===== config.mk =====
export PLATFORM = asap7
export DESIGN_NAME = spi_flash_xip
export DESIGN_NICKNAME = d
export VERILOG_FILES = /design/src/rtl/spi_flash_xip_pkg.sv /design/src/rtl/spi_flash_xip.sv
export SDC_FILE = /design/constraint.sdc
export NUM_CORES = 1
export LEC_CHECK = 0
export BUFFER_PORTS_ARGS = -buffer_cell BUFx2_ASAP7_75t_R
export CORE_ASPECT_RATIO = 1.2
export CORE_MARGIN = 0.5
export CORE_UTILIZATION = 50
export CORNER = TC
export DETAILED_ROUTE_END_ITERATION = 12
export PLACE_DENSITY = 0.74
export SLEW_MARGIN = 20
export SYNTH_ARGS = -nofsm -noshare
export SYNTH_HDL_FRONTEND = slang
export SYNTH_SLANG_ARGS = --single-unit

===== constraint.sdc =====
# times in ps, capacitances in fF
create_clock -name clk_i -period 1030 [get_ports clk_i]
set_clock_uncertainty 15 [all_clocks]
set_input_delay 51.5 -clock clk_i [delete_from_list [all_inputs] [get_ports clk_i]]
set_output_delay 51.5 -clock clk_i [all_outputs]
set_load 10 [all_outputs]

===== src/rtl/spi_flash_xip_pkg.sv =====
// Shared constants for the SPI NOR execute-in-place read window.
package spi_flash_xip_pkg;

  localparam logic [3:0] ST_IDLE   = 4'd0;
  localparam logic [3:0] ST_DESEL  = 4'd1;
  localparam logic [3:0] ST_CMD    = 4'd2;
  localparam logic [3:0] ST_CMD_RX = 4'd3;
  localparam logic [3:0] ST_DAT    = 4'd4;
  localparam logic [3:0] ST_DAT_RX = 4'd5;
  localparam logic [3:0] ST_ACK    = 4'd6;
  localparam logic [3:0] ST_HOLD   = 4'd7;
  localparam logic [3:0] ST_WACK   = 4'd8;

  localparam logic [7:0]  RD_CMD_DEF = 8'h03;
  localparam logic [31:0] DUMMY_WORD = 32'hFFFF_FFFF;

  // One counter serves both the hold timeout and the deselect gap.
  function automatic int cnt_width(input int a, input int b);
    int m;
    m = (a > b) ? a : b;
    return (m > 1) ? $clog2(m) : 1;
  endfunction

endpackage


===== src/rtl/spi_flash_xip.sv =====
// Wishbone read-only window onto SPI NOR flash (cmd 0x03); keeps ss low between
// sequential reads so a next-word access only shifts one dummy word.
module spi_flash_xip
  import spi_flash_xip_pkg::*;
#(
  parameter int         AW        = 22,
  parameter int         HOLD_CYC  = 64,
  parameter int         DESEL_CYC = 4,
  parameter logic [7:0] RD_CMD    = RD_CMD_DEF
) (
  input  logic          clk_i,
  input  logic          rst_i,
  input  logic          cyc_i,
  input  logic          stb_i,
  input  logic [AW-1:0] adr_i,
  input  logic          we_i,
  input  logic [3:0]    sel_i,
  output logic          ack_o,
  output logic [31:0]   dat_o,
  output logic          spi_quad,
  output logic [31:0]   spi_din,
  output logic          spi_din_valid,
  input  logic          spi_din_ready,
  input  logic [31:0]   spi_dout,
  input  logic          spi_dout_valid,
  output logic          spi_dout_ready,
  output logic          ss
);

  localparam int            CW         = cnt_width(HOLD_CYC, DESEL_CYC);
  localparam logic [CW-1:0] HOLD_LAST  = CW'(HOLD_CYC - 1);
  localparam logic [CW-1:0] DESEL_LAST = CW'(DESEL_CYC - 1);

  logic [3:0]    state, state_n;
  logic [21:0]   adr_q, next_adr;
  logic [CW-1:0] cnt;
  logic          wack_hold;
  logic          req, rd_req, wr_req;
  logic          ss_n;
  logic          unused_in;

  assign unused_in = ^{sel_i, adr_i};

  assign req    = cyc_i & stb_i & ~ack_o;
  assign rd_req = req & ~we_i;
  assign wr_req = req & we_i;

  assign spi_quad       = 1'b1;
  assign spi_din_valid  = (state == ST_CMD) || (state == ST_DAT);
  assign spi_din        = (state == ST_CMD) ? {RD_CMD, adr_q, 2'b00} : DUMMY_WORD;
  assign spi_dout_ready = (state == ST_CMD_RX) || (state == ST_DAT_RX);
  // A master that abandoned the cycle during the shift gets no ack.
  assign ack_o          = ((state == ST_ACK) && cyc_i) || (state == ST_WACK);

  always_comb begin
    state_n = state;
    case (state)
      ST_IDLE:   if (rd_req) state_n = ST_CMD;
                 else if (wr_req) state_n = ST_WACK;
      ST_DESEL:  if (cnt == DESEL_LAST) state_n = ST_CMD;
      ST_CMD:    if (spi_din_ready) state_n = ST_CMD_RX;
      ST_CMD_RX: if (spi_dout_valid) state_n = ST_DAT;
      ST_DAT:    if (spi_din_ready) state_n = ST_DAT_RX;
      ST_DAT_RX: if (spi_dout_valid) state_n = ST_ACK;
      ST_ACK:    state_n = ST_HOLD;
      ST_HOLD:   if (rd_req) state_n = (adr_i[21:0] == next_adr) ? ST_DAT : ST_DESEL;
                 else if (wr_req) state_n = ST_WACK;
                 else if (cnt == HOLD_LAST) state_n = ST_IDLE;
      ST_WACK:   state_n = wack_hold ? ST_HOLD : ST_IDLE;
      default:   state_n = ST_IDLE;
    endcase
  end

  always_comb begin
    case (state_n)
      ST_IDLE, ST_DESEL: ss_n = 1'b1;
      ST_WACK:           ss_n = ss;
      default:           ss_n = 1'b0;
    endcase
  end

  always_ff @(posedge clk_i) begin
    if (rst_i) begin
      state     <= ST_IDLE;
      ss        <= 1'b1;
      dat_o     <= '0;
      adr_q     <= '0;
      next_adr  <= '0;
      cnt       <= '0;
      wack_hold <= 1'b0;
    end else begin
      state <= state_n;
      ss    <= ss_n;
      if (((state == ST_IDLE) || (state == ST_HOLD)) && rd_req)
        adr_q <= adr_i[21:0];
      if (state_n == ST_WACK)
        wack_hold <= (state == ST_HOLD);
      if ((state == ST_DAT_RX) && spi_dout_valid) begin
        dat_o    <= spi_dout;
        next_adr <= adr_q + 22'd1;
      end
      if ((state_n == ST_DESEL) && (state != ST_DESEL))
        cnt <= '0;
      else if (state == ST_DESEL)
        cnt <= cnt + 1'b1;
      else if ((state == ST_ACK) || (state == ST_IDLE))
        cnt <= '0;
      else if ((state == ST_HOLD) && !req)
        cnt <= cnt + 1'b1;
    end
  end

endmodule

Word-level counts from Yosys, hierarchy flattened:

Cells that the tools add are included.

* register bits after elaboration: 88
* logic and storage cells: 63
* output and inout port bits: 69

* bitwise gates (word level): 6
* mux-type cells: 18
* add/subtract/negate cells: 2
* reductions and logical operators: 16
* equal/unequal tests: 14

Operators by type and width (number)
* two-way mux 4 bit: 10
* one-hot mux 4 bit (9 select lines): 1
* two-way mux 32 bit: 1
* adder 22 x 1 -> 22 bit (second input constant): 1
* == test 22 bit: 1
* two-way mux 6 bit: 3
* == test 4 x 3 -> 1 bit (second input constant): 4
* == test 4 x 1 -> 1 bit (second input constant): 2
* == test 4 x 2 -> 1 bit (second input constant): 2
* == test 4 bit (second input constant): 2
* zero test 4 bit: 2
* adder 6 x 1 -> 6 bit (second input constant): 1
* == test 6 x 2 -> 1 bit (second input constant): 1
* == test 6 bit (second input constant): 1
* two-way mux 3 bit: 2
* logical AND 1 bit: 5
* logical OR 1 bit: 5
* AND 1 bit: 4
* inequality test 4 x 1 -> 1 bit (second input constant): 1
* OR reduction 2 bit: 2
* nonzero test 3 bit: 1
* inverter 1 bit: 2
* one-hot mux 1 bit (2 select lines): 1
* zero test 1 bit: 1

Logic depth before layout (Yosys ltp):

Gate-level depths: netlist of the first run.

* word-level depth: 12
* depth in mapped cells: 8

Worst setup path after synthesis of the first run:

No wires, ideal clock.

* path type: flip-flop to output port
* start: register state[1]
* end: output port spi_din[1]
* slack: 626.3 ps
* data required time: 963.5 ps
* buffers on the path: 4
* stages on the path, launching flop included: 8
* data arrival time: 337.2 ps
* cells stage by stage: DFFHQNx1 -> BUFx2 -> INVx1 -> AND4x1 -> BUFx2 -> BUFx2 -> INVx1 -> BUFx2

* longest elaborated chain between the ends: 2

RTL lines
* from (decl): line spi_flash_xip.sv:34 `logic [3:0] state, state_n;`
* from (signal assigned): line spi_flash_xip.sv:92 `state <= state_n;`
* == test 4 x 2 -> 1 bit: line spi_flash_xip.sv:50 `assign spi_din = (state == ST_CMD) ? {RD_CMD, adr_q, 2'b00} : DUMMY_WORD;`
* two-way mux 32 bit: line spi_flash_xip.sv:50
* to (decl): line spi_flash_xip.sv:21 `output logic [31:0] spi_din,`

No other way between the ends.

Worst setup path after layout of the first run:

* start: register state[0]
* end: register next_adr[20]

* longest elaborated chain between the ends: 2

RTL lines
* == test 4 x 3 -> 1 bit: line spi_flash_xip.sv:98 `if ((state == ST_DAT_RX) && spi_dout_valid) begin`
* logical AND 1 bit: line spi_flash_xip.sv:98
* to (signal assigned): line spi_flash_xip.sv:100 `next_adr <= adr_q + 22'd1;`
* to (decl): line spi_flash_xip.sv:35 `logic [21:0] adr_q, next_adr;`

No other way between the ends.
A chain may end at the register's enable or synchronous reset.

==> results of run 1 <==
routing by layer:
layer	track usage [%]	vias to the layer above	wire [um]
M5	3.878	2	61
M2	21.85	2656	497
M3	19.78	298	644
M6	0	0	0
M1	-	2049	-
M4	2.767	77	114
M7	0	-	0
cells in the mapped netlist, drive strengths merged (7+ instances only):
master | number | share of area (%)
AO21 | 12 | 1.6
XNOR2 | 19 | 4.6
OAI21 | 8 | 1.4
BUF | 45 | 5.0
OA211 | 62 | 11
OR2 | 40 | 5.2
OR3 | 16 | 2.1
NOR2 | 29 | 3.8
OA21 | 12 | 1.8
INV | 46 | 3.0
AO32 | 7 | 1.2
DFFHQN | 88 | 38
AND3 | 15 | 2.0
NAND2 | 60 | 7.9
AND2 | 11 | 1.4
XOR2 | 9 | 2.2
OR4 | 14 | 2.1
stage by stage:
step                      cells  total power [W]  setup WS, ps  hold WS (ps)
after floorplan             524        0.0001413         626.3         48.65
after global placement      700        0.0001489         562.2         51.36
after detailed placement    700        0.0001491         553.2         51.06
after CTS                   717        0.0002041         488.2       0.03948
after global routing        760        0.0002116         531.1       0.08125
final                       760        0.0002062         547.3         4.205
worst max-delay path, delay by kind of cell, from the launching register on:
kind	cells	cell delay [ps]
compound gates	1	30
buf+inv	2	133
flops	1	92
simple gates	2	179
sequential cells by signal, indices dropped and copies added, names as in the netlist:
signal and count:
adr_q 22, dat_o 32, next_adr 22, ss 1, state 4, wack_hold 1
cnt 6
power by group through the flow:
stage / sequential [W] / clock (W) / combinational (W)
2_1_floorplan: 0.000111 / 0 / 0.0000301
3_3_place_gp: 0.000113 / 0 / 0.0000362
3_5_place_dp: 0.000113 / 0 / 0.0000363
4_1_cts: 0.000108 / 0.0000592 / 0.0000366
5_1_grt: 0.000109 / 0.0000623 / 0.0000407
6_report: 0.000108 / 0.0000585 / 0.0000393
kinds of logic (layout without fill, tap and decap cells):
| family | Yosys count | in the layout |
|---|---|---|
| AND/OR/NAND/NOR | 199 | 199 |
| AO/OA/AOI/OAI | 115 | 115 |
| buffers and inverters | 91 | 235 |
| flip-flops | 88 | 88 |
| XOR/XNOR | 28 | 28 |
| other | 1 | 3 |
layout make-up:
cell class              instances  area, um^2
fillers                       656       49.43
multi-input cells             342       35.75
flip-flops and latches         88       25.66
repair buffers                174       12.87
well taps                      92       2.683
inverters                      46       2.012
clock buffers                  11       1.239
clock inverters                 4      0.3353
tie cells                       3      0.1312
timing repair:
action,CTS,global route
hold buffers,2,41
setup buffers,0,0
setup endpoints to repair,0,0
hold endpoints to repair,2,41
how the worst max path moves through the flow:
stage / end / from / cells past startpoint / slack (ps)
floorplan: spi_din[1] / state[1] / 7 / 626
global placement: next_adr[20] / state[0] / 5 / 562
detailed placement: next_adr[20] / state[0] / 5 / 553
CTS: spi_din[0] / state[1] / 4 / 488
global route: next_adr[20] / state[0] / 5 / 531
finish: next_adr[20] / state[0] / 5 / 547
==> metrics.log, run 1 <==
[metrics] outcome: complete, no violations
[metrics] sequential cell area fraction in the yosys report: 38.40%
[metrics] worst-margin pin slew: 224.8 ps
[metrics] fraction of layout instances using a drive strength above 1: 51.50%
[metrics] area of the core region: 130.1 um^2
[metrics] power density over cell area: 2555 nW/um^2
[metrics] DRC errors left: 0
[metrics] crit path launch type: flop
[metrics] async set or reset register ratio after synthesis: 0%
[metrics] total of buffers placed on input and output ports: 126
[metrics] final critical-path share of the clock period: 46.87%
[metrics] Comb power frac: 19.1%
[metrics] syn_area_per_cell: 0.1280 um^2
[metrics] post-synthesis instance area: 66.82 um^2
[metrics] required time of the worst setup path: 1066 ps
[metrics] total number of yosys warnings: 1
[metrics] capturing element type of the critical path: flop
[metrics] H-tree level count: 3
[metrics] Critical-path top delay cell: AND5x1_ASAP7_75t_R
[metrics] min Tclk post-route: 482.7 ps
[metrics] Clock transition at path regs: 27 ps
[metrics] Slew Limit Headroom: 29.75%
[metrics] register share of total power: 52.5%
[metrics] final routed wire length divided by cell count: 1.734 um
[metrics] R2R depth: 5
[metrics] flip-flop and latch count after synthesis: 88
[metrics] largest family of logic cells by synthesized area: simple AND/OR/NAND/NOR gates
[metrics] highest fanout seen on the critical path: 33
[metrics] fraction of synthesized cell area in xor and xnor cells: 6.742%
[metrics] half-perimeter wire length after detailed placement: 923.6 um
[metrics] power spent charging and discharging nets: 0.00006205 W
[metrics] Setup TNS: 0 ps
[metrics] leakage power: 79.05 nW
[metrics] starting utilization of the core area: 51.36%
[metrics] cell breakdown of the critical path: INVx1, AND5x1, BUFx3, AND2x2, AO32x1
[metrics] most frequently used flop master after synthesis: DFFHQNx1_ASAP7_75t_R
[metrics] register-to-register setup slack: 547 ps
[metrics] CTS Sinks: 88
[metrics] clock tree from TritonCTS: built
[metrics] setup violation total in the final timing report: 0
[metrics] Critical Path Max Stage Delay: 134 ps
[metrics] vias per inst: 6.687
[metrics] Antenna Violating Nets Remaining: 0
[metrics] number of ports placed on the die boundary: 134
[metrics] Setup CP Type: flop to flop
[metrics] clock buffers created by TritonCTS: 9
[metrics] total gr overflow: 0
[metrics] Worst Hold End: adr_q[7]
[metrics] min-delay src: adr_i[7]
[metrics] die extent in x: 11.55 um
[metrics] number of nets in the final layout: 729
[metrics] clock group share of total power: 28.4%
[metrics] later-pin clock latency in the skew report: 64 ps
[metrics] number of slew-limit violations in the final report: 0
[metrics] Crit path arrival time: 519 ps
[metrics] global router's overall resource usage: 9.891%
[metrics] Tightest Hold Check Type: input port to flop
[metrics] Reg2Reg Capture Point: next_adr[20]
[metrics] final instance area: 80.69 um^2
[metrics] Int Pwr: 0.0001441 W
[metrics] maximum clock path buffer count: 2
[metrics] commonest non-fill, non-tap cell in the layout: BUFx2_ASAP7_75t_R
[metrics] first-iteration detailed-routing DRC count: 128
[metrics] cells resized by post-CTS repair: 0
[metrics] layout overhead on the synthesized area: 20.75%
[metrics] ANT cells: 0
[metrics] number of instances in the synthesized netlist: 522
[metrics] final hold violations: 0
[metrics] area share of and/or/nand/nor cells after synthesis: 26.93%
[metrics] DIE AREA: 157.9 um^2
[metrics] fraction of power spent switching nets: 30.10%
[metrics] area of placed instances: 75.68 um^2
[metrics] vias in the first global route: 4690
[metrics] launch point of the worst reg-to-reg path: state[0]
[metrics] worst-case vdd ir drop: 1045 uV
[metrics] synthesized-area fraction occupied by ao, oa, aoi and oai cells: 19.81%
[metrics] max-cap viol count: 0
[metrics] fmax: 2.071 GHz
[metrics] final core area utilization: 62.01%
[metrics] Row Count: 46
[metrics] first-pass iteration count of the detailed router: 4
[metrics] adder and majority gate portion of the synthesized area: 0%
[metrics] commonest cells after routing, fill and taps aside: 169 x BUFx2_ASAP7_75t_R, 88 x DFFHQNx1_ASAP7_75t_R, 62 x OA211x2_ASAP7_75t_R, 60 x NAND2x1_ASAP7_75t_R, 46 x INVx1_ASAP7_75t_R
[metrics] via count: 5082
[metrics] CTS root buf: BUFx4_ASAP7_75t_R
[metrics] maximum number of pins on one net before global-route repair: 55
[metrics] first-pass GRT wire length: 2.058 mm
[metrics] chip height: 13.66 um
[metrics] setup repair after global routing missed its margin: false
[metrics] cell count of the worst hold path: 2
[metrics] weighted congestion at the end of routability-driven global placement: 0.5410
[metrics] Distinct cells, synth: 31
[metrics] aggregate routed wire length: 1.318 mm
Power figures use the tool's default switching activity.
==> run 2: changes to the inputs <==
ABC_AREA = 1   (was not set)
PLACE_DENSITY = 0.76   (was 0.74)
clock period = 440 ps   (was 1030 ps; I/O delays follow)
==> metrics.log, run 2 <==
[metrics] Critical-path top delay cell: DFFHQNx1_ASAP7_75t_R
[metrics] startpoint of the worst setup timing path: state[3]
[metrics] maximum clock path buffer count: 2 (unchanged)
[metrics] Worst Setup EP: spi_din[13]
[metrics] area of placed instances: 83.03 um^2 (+9.7%)
[metrics] fmax: 2.401 GHz
[metrics] min Tclk post-route: 416.4 ps
[metrics] chip height: 14.30 um (+4.6%)
[metrics] flip-flop and latch count after synthesis: 88 (unchanged)
[metrics] wire length on M2: 554 um (+11%)
[metrics] DIE AREA: 172.7 um^2 (+9.4%)
[metrics] clock buffers created by TritonCTS: 9 (unchanged)
[metrics] Setup TNS: 0 ps (unchanged)
[metrics] Reg2Reg Capture Point: adr_q[2]
[metrics] R2R depth: 10 (+5)
[metrics] wire length on M3: 849 um (+32%)
[metrics] later-pin clock latency in the skew report: 67 ps (+2 ps)
[metrics] Design Power: 0.0005524 W (+170%)
[metrics] cell types occupying the most area after synthesis: DFFHQNx1_ASAP7_75t_R 35%, OA21x2_ASAP7_75t_R 11%, AOI21x1_ASAP7_75t_R 8.9%
[metrics] vias per inst: 6.173 (-7.7%)
[metrics] total of buffers placed on input and output ports: 126 (unchanged)
[metrics] cell breakdown of the critical path: AND2x2, NAND2x1, INVx1, BUFx3, NAND2x1, BUFx2
[metrics] clock tree from TritonCTS: built
[metrics] most used cell, CP: NAND2x1_ASAP7_75t_R
[metrics] fraction of layout instances using a drive strength above 1: 53.43% (+1.9 points)
[metrics] DRC errors left: 0 (unchanged)
[metrics] registers with the highest flip-flop counts: dat_o: 32 flops, adr_q: 22 flops, next_adr: 22 flops
[metrics] power density over cell area: 5666 nW/um^2 (+120%)
[metrics] async set or reset register ratio after synthesis: 0% (unchanged)
[metrics] number of ports placed on the die boundary: 134 (unchanged)
[metrics] H-tree level count: 3 (unchanged)
[metrics] setup violation total in the final timing report: 0 (unchanged)
[metrics] post-synthesis instance area: 73.67 um^2 (+10%)
[metrics] area of the core region: 145.7 um^2 (+12%)
[metrics] Antenna Violating Nets Remaining: 0 (unchanged)
[metrics] total gr overflow: 0 (unchanged)
[metrics] cell type with the largest total area after synthesis: DFFHQNx1_ASAP7_75t_R
[metrics] Distinct cells, synth: 31 (unchanged)
[metrics] via count: 5920 (+16%)
[metrics] total number of yosys warnings: 1 (unchanged)
[metrics] register with the most flip-flops: dat_o
[metrics] number of slew-limit violations in the final report: 0 (unchanged)
[metrics] max reg flops: 32 (unchanged)
[metrics] leakage power: 97.24 nW (+23%)
[metrics] number of nets in the final layout: 921 (+26%)
[metrics] ANT cells: 0 (unchanged)
[metrics] final critical-path share of the clock period: 94.64%
[metrics] sequential cell area fraction in the yosys report: 34.83% (-3.6 points)
[metrics] Commonest cells post-synth: 88 x DFFHQNx1_ASAP7_75t_R, 79 x OA21x2_ASAP7_75t_R, 73 x INVx1_ASAP7_75t_R, 61 x NAND2x1_ASAP7_75t_R, 56 x AOI21x1_ASAP7_75t_R
[metrics] final routed wire length divided by cell count: 1.647 um (-5.1%)
[metrics] CTS Sinks: 88 (unchanged)
[metrics] first-pass iteration count of the detailed router: 3 (-1)
[metrics] cells resized by post-CTS repair: 0 (unchanged)
[metrics] weighted congestion at the end of routability-driven global placement: 0.5308 (-1.9%)
[metrics] required time of the worst setup path: 403 ps (-663 ps)
[metrics] first-pass GRT wire length: 2.611 mm (+27%)
[metrics] Layout Cells excl Fill: 959 (+26%)
[metrics] Crit path arrival time: 379 ps (-139 ps)
[metrics] Buf+Inv Stages, Crit Path: 3 (+1)
[metrics] die extent in x: 12.08 um (+4.6%)
[metrics] Slew Limit Headroom: 27.03% (-2.7 points)
[metrics] final core area utilization: 66.89% (+4.9 points)
[metrics] max-cap viol count: 0 (unchanged)
[metrics] highest fanout seen on the critical path: 23 (-30%)
[metrics] commonest non-fill, non-tap cell in the layout: BUFx2_ASAP7_75t_R
[metrics] Setup CP Type: flop to output port
[metrics] final hold violations: 0 (unchanged)
[metrics] syn_area_per_cell: 0.1251 um^2 (-2.3%)
[metrics] outcome: complete, no violations
[metrics] largest delay contributor family on the critical path: simple AND/OR/NAND/NOR gates
[metrics] Critical Path Max Stage Delay: 88 ps (-46 ps)
[metrics] crit path launch type: flop
[metrics] aggregate routed wire length: 1.579 mm (+20%)
[metrics] worst-margin pin slew: 233.5 ps (+8.713 ps)
[metrics] commonest cells after routing, fill and taps aside: 290 x BUFx2_ASAP7_75t_R, 88 x DFFHQNx1_ASAP7_75t_R, 79 x OA21x2_ASAP7_75t_R, 72 x INVx1_ASAP7_75t_R, 61 x NAND2x1_ASAP7_75t_R
[metrics] register-to-register setup slack: 38 ps (-509 ps)
[metrics] maximum number of pins on one net before global-route repair: 53 (-3.6%)
[metrics] final instance area: 97.48 um^2 (+21%)
[metrics] setup repair after global routing missed its margin: false
[metrics] starting utilization of the core area: 50.55% (-0.81 points)
[metrics] number of instances in the synthesized netlist: 589 (+13%)
[metrics] half-perimeter wire length after detailed placement: 1.027 mm (+11%)
[metrics] top-area cell type share of the netlist area: 34.83% (-3.6 points)
[metrics] Placed Cells: 779 (+11%)
[metrics] global router's overall resource usage: 11.38% (+1.5 points)
[metrics] Row Count: 49 (+6.5%)
[metrics] launch point of the worst reg-to-reg path: state[3]
[metrics] top-count cell post-synth: DFFHQNx1_ASAP7_75t_R
[metrics] Tightest Hold Check Type: input port to flop
[metrics] Clock transition at path regs: 29 ps (+2 ps)
[metrics] Levels on crit path: 6 (+1)
[metrics] M4 wirelength from detailed routing: 126 um (+11%)
[metrics] layout overhead on the synthesized area: 32.32%
[metrics] CTS root buf: BUFx4_ASAP7_75t_R
[metrics] capturing element type of the critical path: output port
[metrics] worst-case vdd ir drop: 2902 uV (+180%)
[metrics] vias in the first global route: 5967 (+27%)
[metrics] most frequently used flop master after synthesis: DFFHQNx1_ASAP7_75t_R
[metrics] first-iteration detailed-routing DRC count: 70 (-45%)
## run 2: changes by cell type in the layout (fill, tap and decap cells not counted), moves of 13 or more
cell / previous run / this run
AO21x1_ASAP7_75t_R: 11 / 34
AOI21x1_ASAP7_75t_R: 6 / 56
BUFx2_ASAP7_75t_R: 169 / 290
INVx1_ASAP7_75t_R: 46 / 72
OA211x2_ASAP7_75t_R: 62 / 3
OA21x2_ASAP7_75t_R: 12 / 79
OAI21x1_ASAP7_75t_R: 8 / 28
OR2x2_ASAP7_75t_R: 40 / 1
OR4x1_ASAP7_75t_R: 14 / 1
XOR2x2_ASAP7_75t_R: 9 / 26
## run 2: cell families (layout without fill, tap and decap cells)
kind of cell / count (synthesis) / count (layout) / share of synthesized area, %
AO/OA/AOI/OAI: 201 / 201 / 28.95
XOR/XNOR: 36 / 36 / 7.857
buffers and inverters: 124 / 394 / 9.875
flip-flops: 88 / 88 / 34.83
other: 1 / 3 / 0.05937
AND/OR/NAND/NOR: 139 / 139 / 18.42
## run 2: layout make-up
type                       instances  area [um^2]
timing repair buffer             297        21.93
tie                                3       0.1312
inverter                          81        3.718
sequential                        88        25.66
fill                             753        48.26
multi-input combinational        376        40.69
tap                               98        2.858
clock inverter                     5       0.6998
clock buffer                      11        1.793
## run 2: worst min path at each step
| stage | cells after the start | slack [ps] | start | end |
|---|---|---|---|---|
| 2_1_floorplan | 2 | 13 | adr_i[10] | adr_q[10] |
| 3_3_place_gp | 2 | 34 | spi_dout[14] | dat_o[14] |
| 5_1_grt | 5 | 4 | spi_din_ready | state[0] |
| 3_5_place_dp | 2 | 34 | spi_dout[22] | dat_o[22] |
| 6_report | 6 | 4 | spi_dout_valid | state[0] |
| 4_1_cts | 4 | -13 | spi_din_ready | state[0] |
## run 2: per-stage QoR
| stage | hold WS (ps) | worst slack [ps] |
|---|---|---|
| floorplan | 13.23 | 70.77 |
| global placement | 34.29 | 64.66 |
| detailed placement | 34.38 | 61.50 |
| CTS | -13.23 | 22.51 |
| global route | 3.628 | 6.396 |
| finish | 3.622 | 23.57 |
## run 2: timing repair
| item | 4_1_cts | 5_1_grt |
|---|---|---|
| endpoints found under the hold margin | 55 | 2 |
| hold buffers | 162 | 2 |
| setup buffers | 0 | 0 |
## run 2: layer usage
layer	part of all wire [%]	vias to the layer above	global-route usage (%)
M4	8.0	71	3.940
M3	54	295	25.06
M2	35	3146	22.55
M7	0	-	0
M5	3.0	0	3.280
M6	0	0	0
M1	-	2408	-
## run 2: power by group
group / internal [W] / switching [W] / leakage, nW
clock network: 0.0000889 / 0.0000929 / 3.11
logic: 0.0000492 / 0.0000695 / 74.8
registers: 0.000243 / 0.00000893 / 19.3
total: 0.000381 / 0.000171 / 97.2
## run 2: tightest hold or removal path: cells and delay by family
kind                   cells  cell delay, ps
buffers and inverters      2              33
AOI/OAI and AO/OA          2              25
and+or+nand+nor            2              19
==> run 3: changes to the inputs <==
CORE_ASPECT_RATIO = 1.5   (was 1.2)
SETUP_SLACK_MARGIN = 15.0   (was not set)
==> metrics.log, run 3 (synthesized netlist as in run 2, its figures left out) <==
[metrics] final critical-path share of the clock period: 92.07% (-2.6 points)
[metrics] final routed wire length divided by cell count: 1.604 um (-2.6%)
[metrics] aggregate routed wire length: 1.545 mm (-2.2%)
[metrics] commonest cells after routing, fill and taps aside: 286 x BUFx2_ASAP7_75t_R, 87 x DFFHQNx1_ASAP7_75t_R, 79 x OA21x2_ASAP7_75t_R, 72 x INVx1_ASAP7_75t_R, 61 x NAND2x1_ASAP7_75t_R
[metrics] layout overhead on the synthesized area: 31.90%
[metrics] setup violation total in the final timing report: 0 (unchanged)
[metrics] clock tree from TritonCTS: built
[metrics] max reg flops: 32 (unchanged)
[metrics] number of nets in the final layout: 915 (-0.65%)
[metrics] area of the core region: 143.3 um^2 (-1.7%)
[metrics] total gr overflow: 0 (unchanged)
[metrics] later-pin clock latency in the skew report: 65 ps (about the same)
[metrics] crit path launch type: flop
[metrics] DRC errors left: 0 (unchanged)
[metrics] final hold violations: 0 (unchanged)
[metrics] first-pass GRT wire length: 2.596 mm (-0.57%)
[metrics] power density over cell area: 5688 nW/um^2 (+0.37%)
[metrics] min-delay src: adr_i[15]
[metrics] highest fanout seen on the critical path: 23 (unchanged)
[metrics] via count: 5802 (-2.0%)
[metrics] capturing element type of the critical path: output port
[metrics] global router's overall resource usage: 11.44% (+0.059 points)
[metrics] Setup CP Type: flop to output port
[metrics] ANT cells: 0 (unchanged)
[metrics] total of buffers placed on input and output ports: 126 (unchanged)
[metrics] Clock transition at path regs: 26 ps (-3 ps)
[metrics] cell count of the worst hold path: 4 (-2)
[metrics] starting utilization of the core area: 51.41% (+0.86 points)
[metrics] half-perimeter wire length after detailed placement: 1.015 mm (-1.2%)
[metrics] min Tclk post-route: 405.1 ps (-11.32 ps)
[metrics] maximum number of pins on one net before global-route repair: 53 (unchanged)
[metrics] Slew Limit Headroom: 31.66% (+4.6 points)
[metrics] first-pass iteration count of the detailed router: 3 (unchanged)
[metrics] Antenna Violating Nets Remaining: 0 (unchanged)
[metrics] Row Count: 54 (+10%)
[metrics] WHS: 3.126 ps (-0.4952 ps)
[metrics] launch point of the worst reg-to-reg path: state[2]
[metrics] die extent in x: 10.91 um (-9.7%)
[metrics] Crit path arrival time: 368 ps (-11 ps)
[metrics] Tightest Hold Check Type: input port to flop
[metrics] fraction of layout instances using a drive strength above 1: 53.22% (-0.21 points)
[metrics] Setup TNS: 0 ps (unchanged)
[metrics] fmax: 2.468 GHz (+2.8%)
[metrics] max-cap viol count: 0 (unchanged)
[metrics] DIE AREA: 173.1 um^2 (+0.25%)
[metrics] CTS Sinks: 88 (unchanged)
[metrics] CTS root buf: BUFx4_ASAP7_75t_R
[metrics] outcome: complete, no violations
[metrics] H-tree level count: 3 (unchanged)
[metrics] number of ports placed on the die boundary: 134 (unchanged)
[metrics] worst-margin pin slew: 218.7 ps (-14.82 ps)
[metrics] commonest non-fill, non-tap cell in the layout: BUFx2_ASAP7_75t_R
[metrics] maximum clock path buffer count: 2 (unchanged)
[metrics] Reg2Reg Capture Point: dat_o[0]
[metrics] clock buffers created by TritonCTS: 9 (unchanged)
[metrics] vias in the first global route: 5996 (+0.49%)
[metrics] number of slew-limit violations in the final report: 0 (unchanged)
[metrics] Worst Hold End: adr_q[15]
[metrics] weighted congestion at the end of routability-driven global placement: 0.5414 (+2.0%)
[metrics] register-to-register setup slack: 45 ps (+7 ps)
[metrics] chip height: 15.87 um (+11%)
[metrics] first-iteration detailed-routing DRC count: 66 (-5.7%)
[metrics] setup repair after global routing missed its margin: false
[metrics] required time of the worst setup path: 403 ps (about the same)
[metrics] vias per inst: 6.025 (-2.4%)
[metrics] leakage power: 96.64 nW (-0.63%)
[metrics] R2R depth: 8 (-2)
[metrics] postcts setup bufs: 0 (unchanged)
[metrics] register with the most flip-flops: dat_o
[metrics] worst-case vdd ir drop: 2484 uV (-14%)
[metrics] Filler Cells Inserted: 718 (-4.6%)
[metrics] registers with the highest flip-flop counts: dat_o: 32 flops, adr_q: 22 flops, next_adr: 22 flops
[run 3: cell count changes in the layout (fill, tap and decap cells not counted)]
| cell | delta |
|---|---|
| DFFHQNx2_ASAP7_75t_R | +1 |
| BUFx10_ASAP7_75t_R | +1 |
| CKINVDCx5p33_ASAP7_75t_R | -1 |
| BUFx2_ASAP7_75t_R | -4 |
| DFFHQNx1_ASAP7_75t_R | -1 |
| BUFx4f_ASAP7_75t_R | +1 |
| BUFx3_ASAP7_75t_R | -1 |
| INVx6_ASAP7_75t_R | -2 |
[run 3: worst max path at each step]
stage	startpoint	to	slack, ps	cells after the start
floorplan	state[2]	state[0]	71	7
global placement	state[2]	dat_o[11]	75	7
detailed placement	state[2]	dat_o[31]	73	7
CTS	state[3]	spi_din[14]	26	6
global route	state[3]	spi_din[14]	20	6
finish	state[3]	spi_din[9]	35	6
[run 3: layer usage]
metal	track usage, %	wire length (um)	vias up
M7	0	0	-
M5	2.762	41	0
M4	4.012	132	61
M2	21.56	516	3030
M1	-	-	2397
M6	0	0	0
M3	26.61	855	314
[run 3: power breakdown]
group | leakage [nW] | switching [W] | internal (W)
logic | 74.1 | 0.0000692 | 0.0000484
clock network | 3.17 | 0.0000835 | 0.0000996
registers | 19.4 | 0.00000883 | 0.000243
[run 3: worst max-delay path, stage by stage, from the launching register on]
cell and delay [ps]:
DFFHQNx2_ASAP7_75t_R 85, AND2x2_ASAP7_75t_R 40, NAND2x1_ASAP7_75t_R 35, INVx1_ASAP7_75t_R 15, BUFx3_ASAP7_75t_R 45, NAND2x1_ASAP7_75t_R 28, BUFx2_ASAP7_75t_R 43
[run 3: area by class of cell]
class	instances	area (um^2)	area share [%]
repair buffers	291	21.48	22.10
well taps	108	3.149	3.241
tie cells	3	0.1312	0.1350
multi-input cells	376	40.69	41.88
flip-flops and latches	88	25.68	26.42
inverters	81	3.718	3.826
clock inverters	2	0.1458	0.1500
clock buffers	14	2.187	2.251
[run 3: timing repair]
action                     CTS  global route
gates resized for setup      0             1
setup endpoints to repair    0             4
hold endpoints to repair    55             2
hold buffers               157             2
[run 3: through the flow]
step           std cells  utilization, %  cell area [um^2]  total power, W  setup WS (ps)
2_1_floorplan        591               -             73.76       0.0003408          70.77
3_3_place_gp         788           58.09             83.24       0.0003591          74.50
3_5_place_dp         788           58.09             83.24       0.0003600          72.63
4_1_cts              961           67.70             97.02       0.0005527          26.15
5_1_grt              963           67.82             97.18       0.0005646          19.86
6_report             963           67.82             97.18       0.0005527          34.89
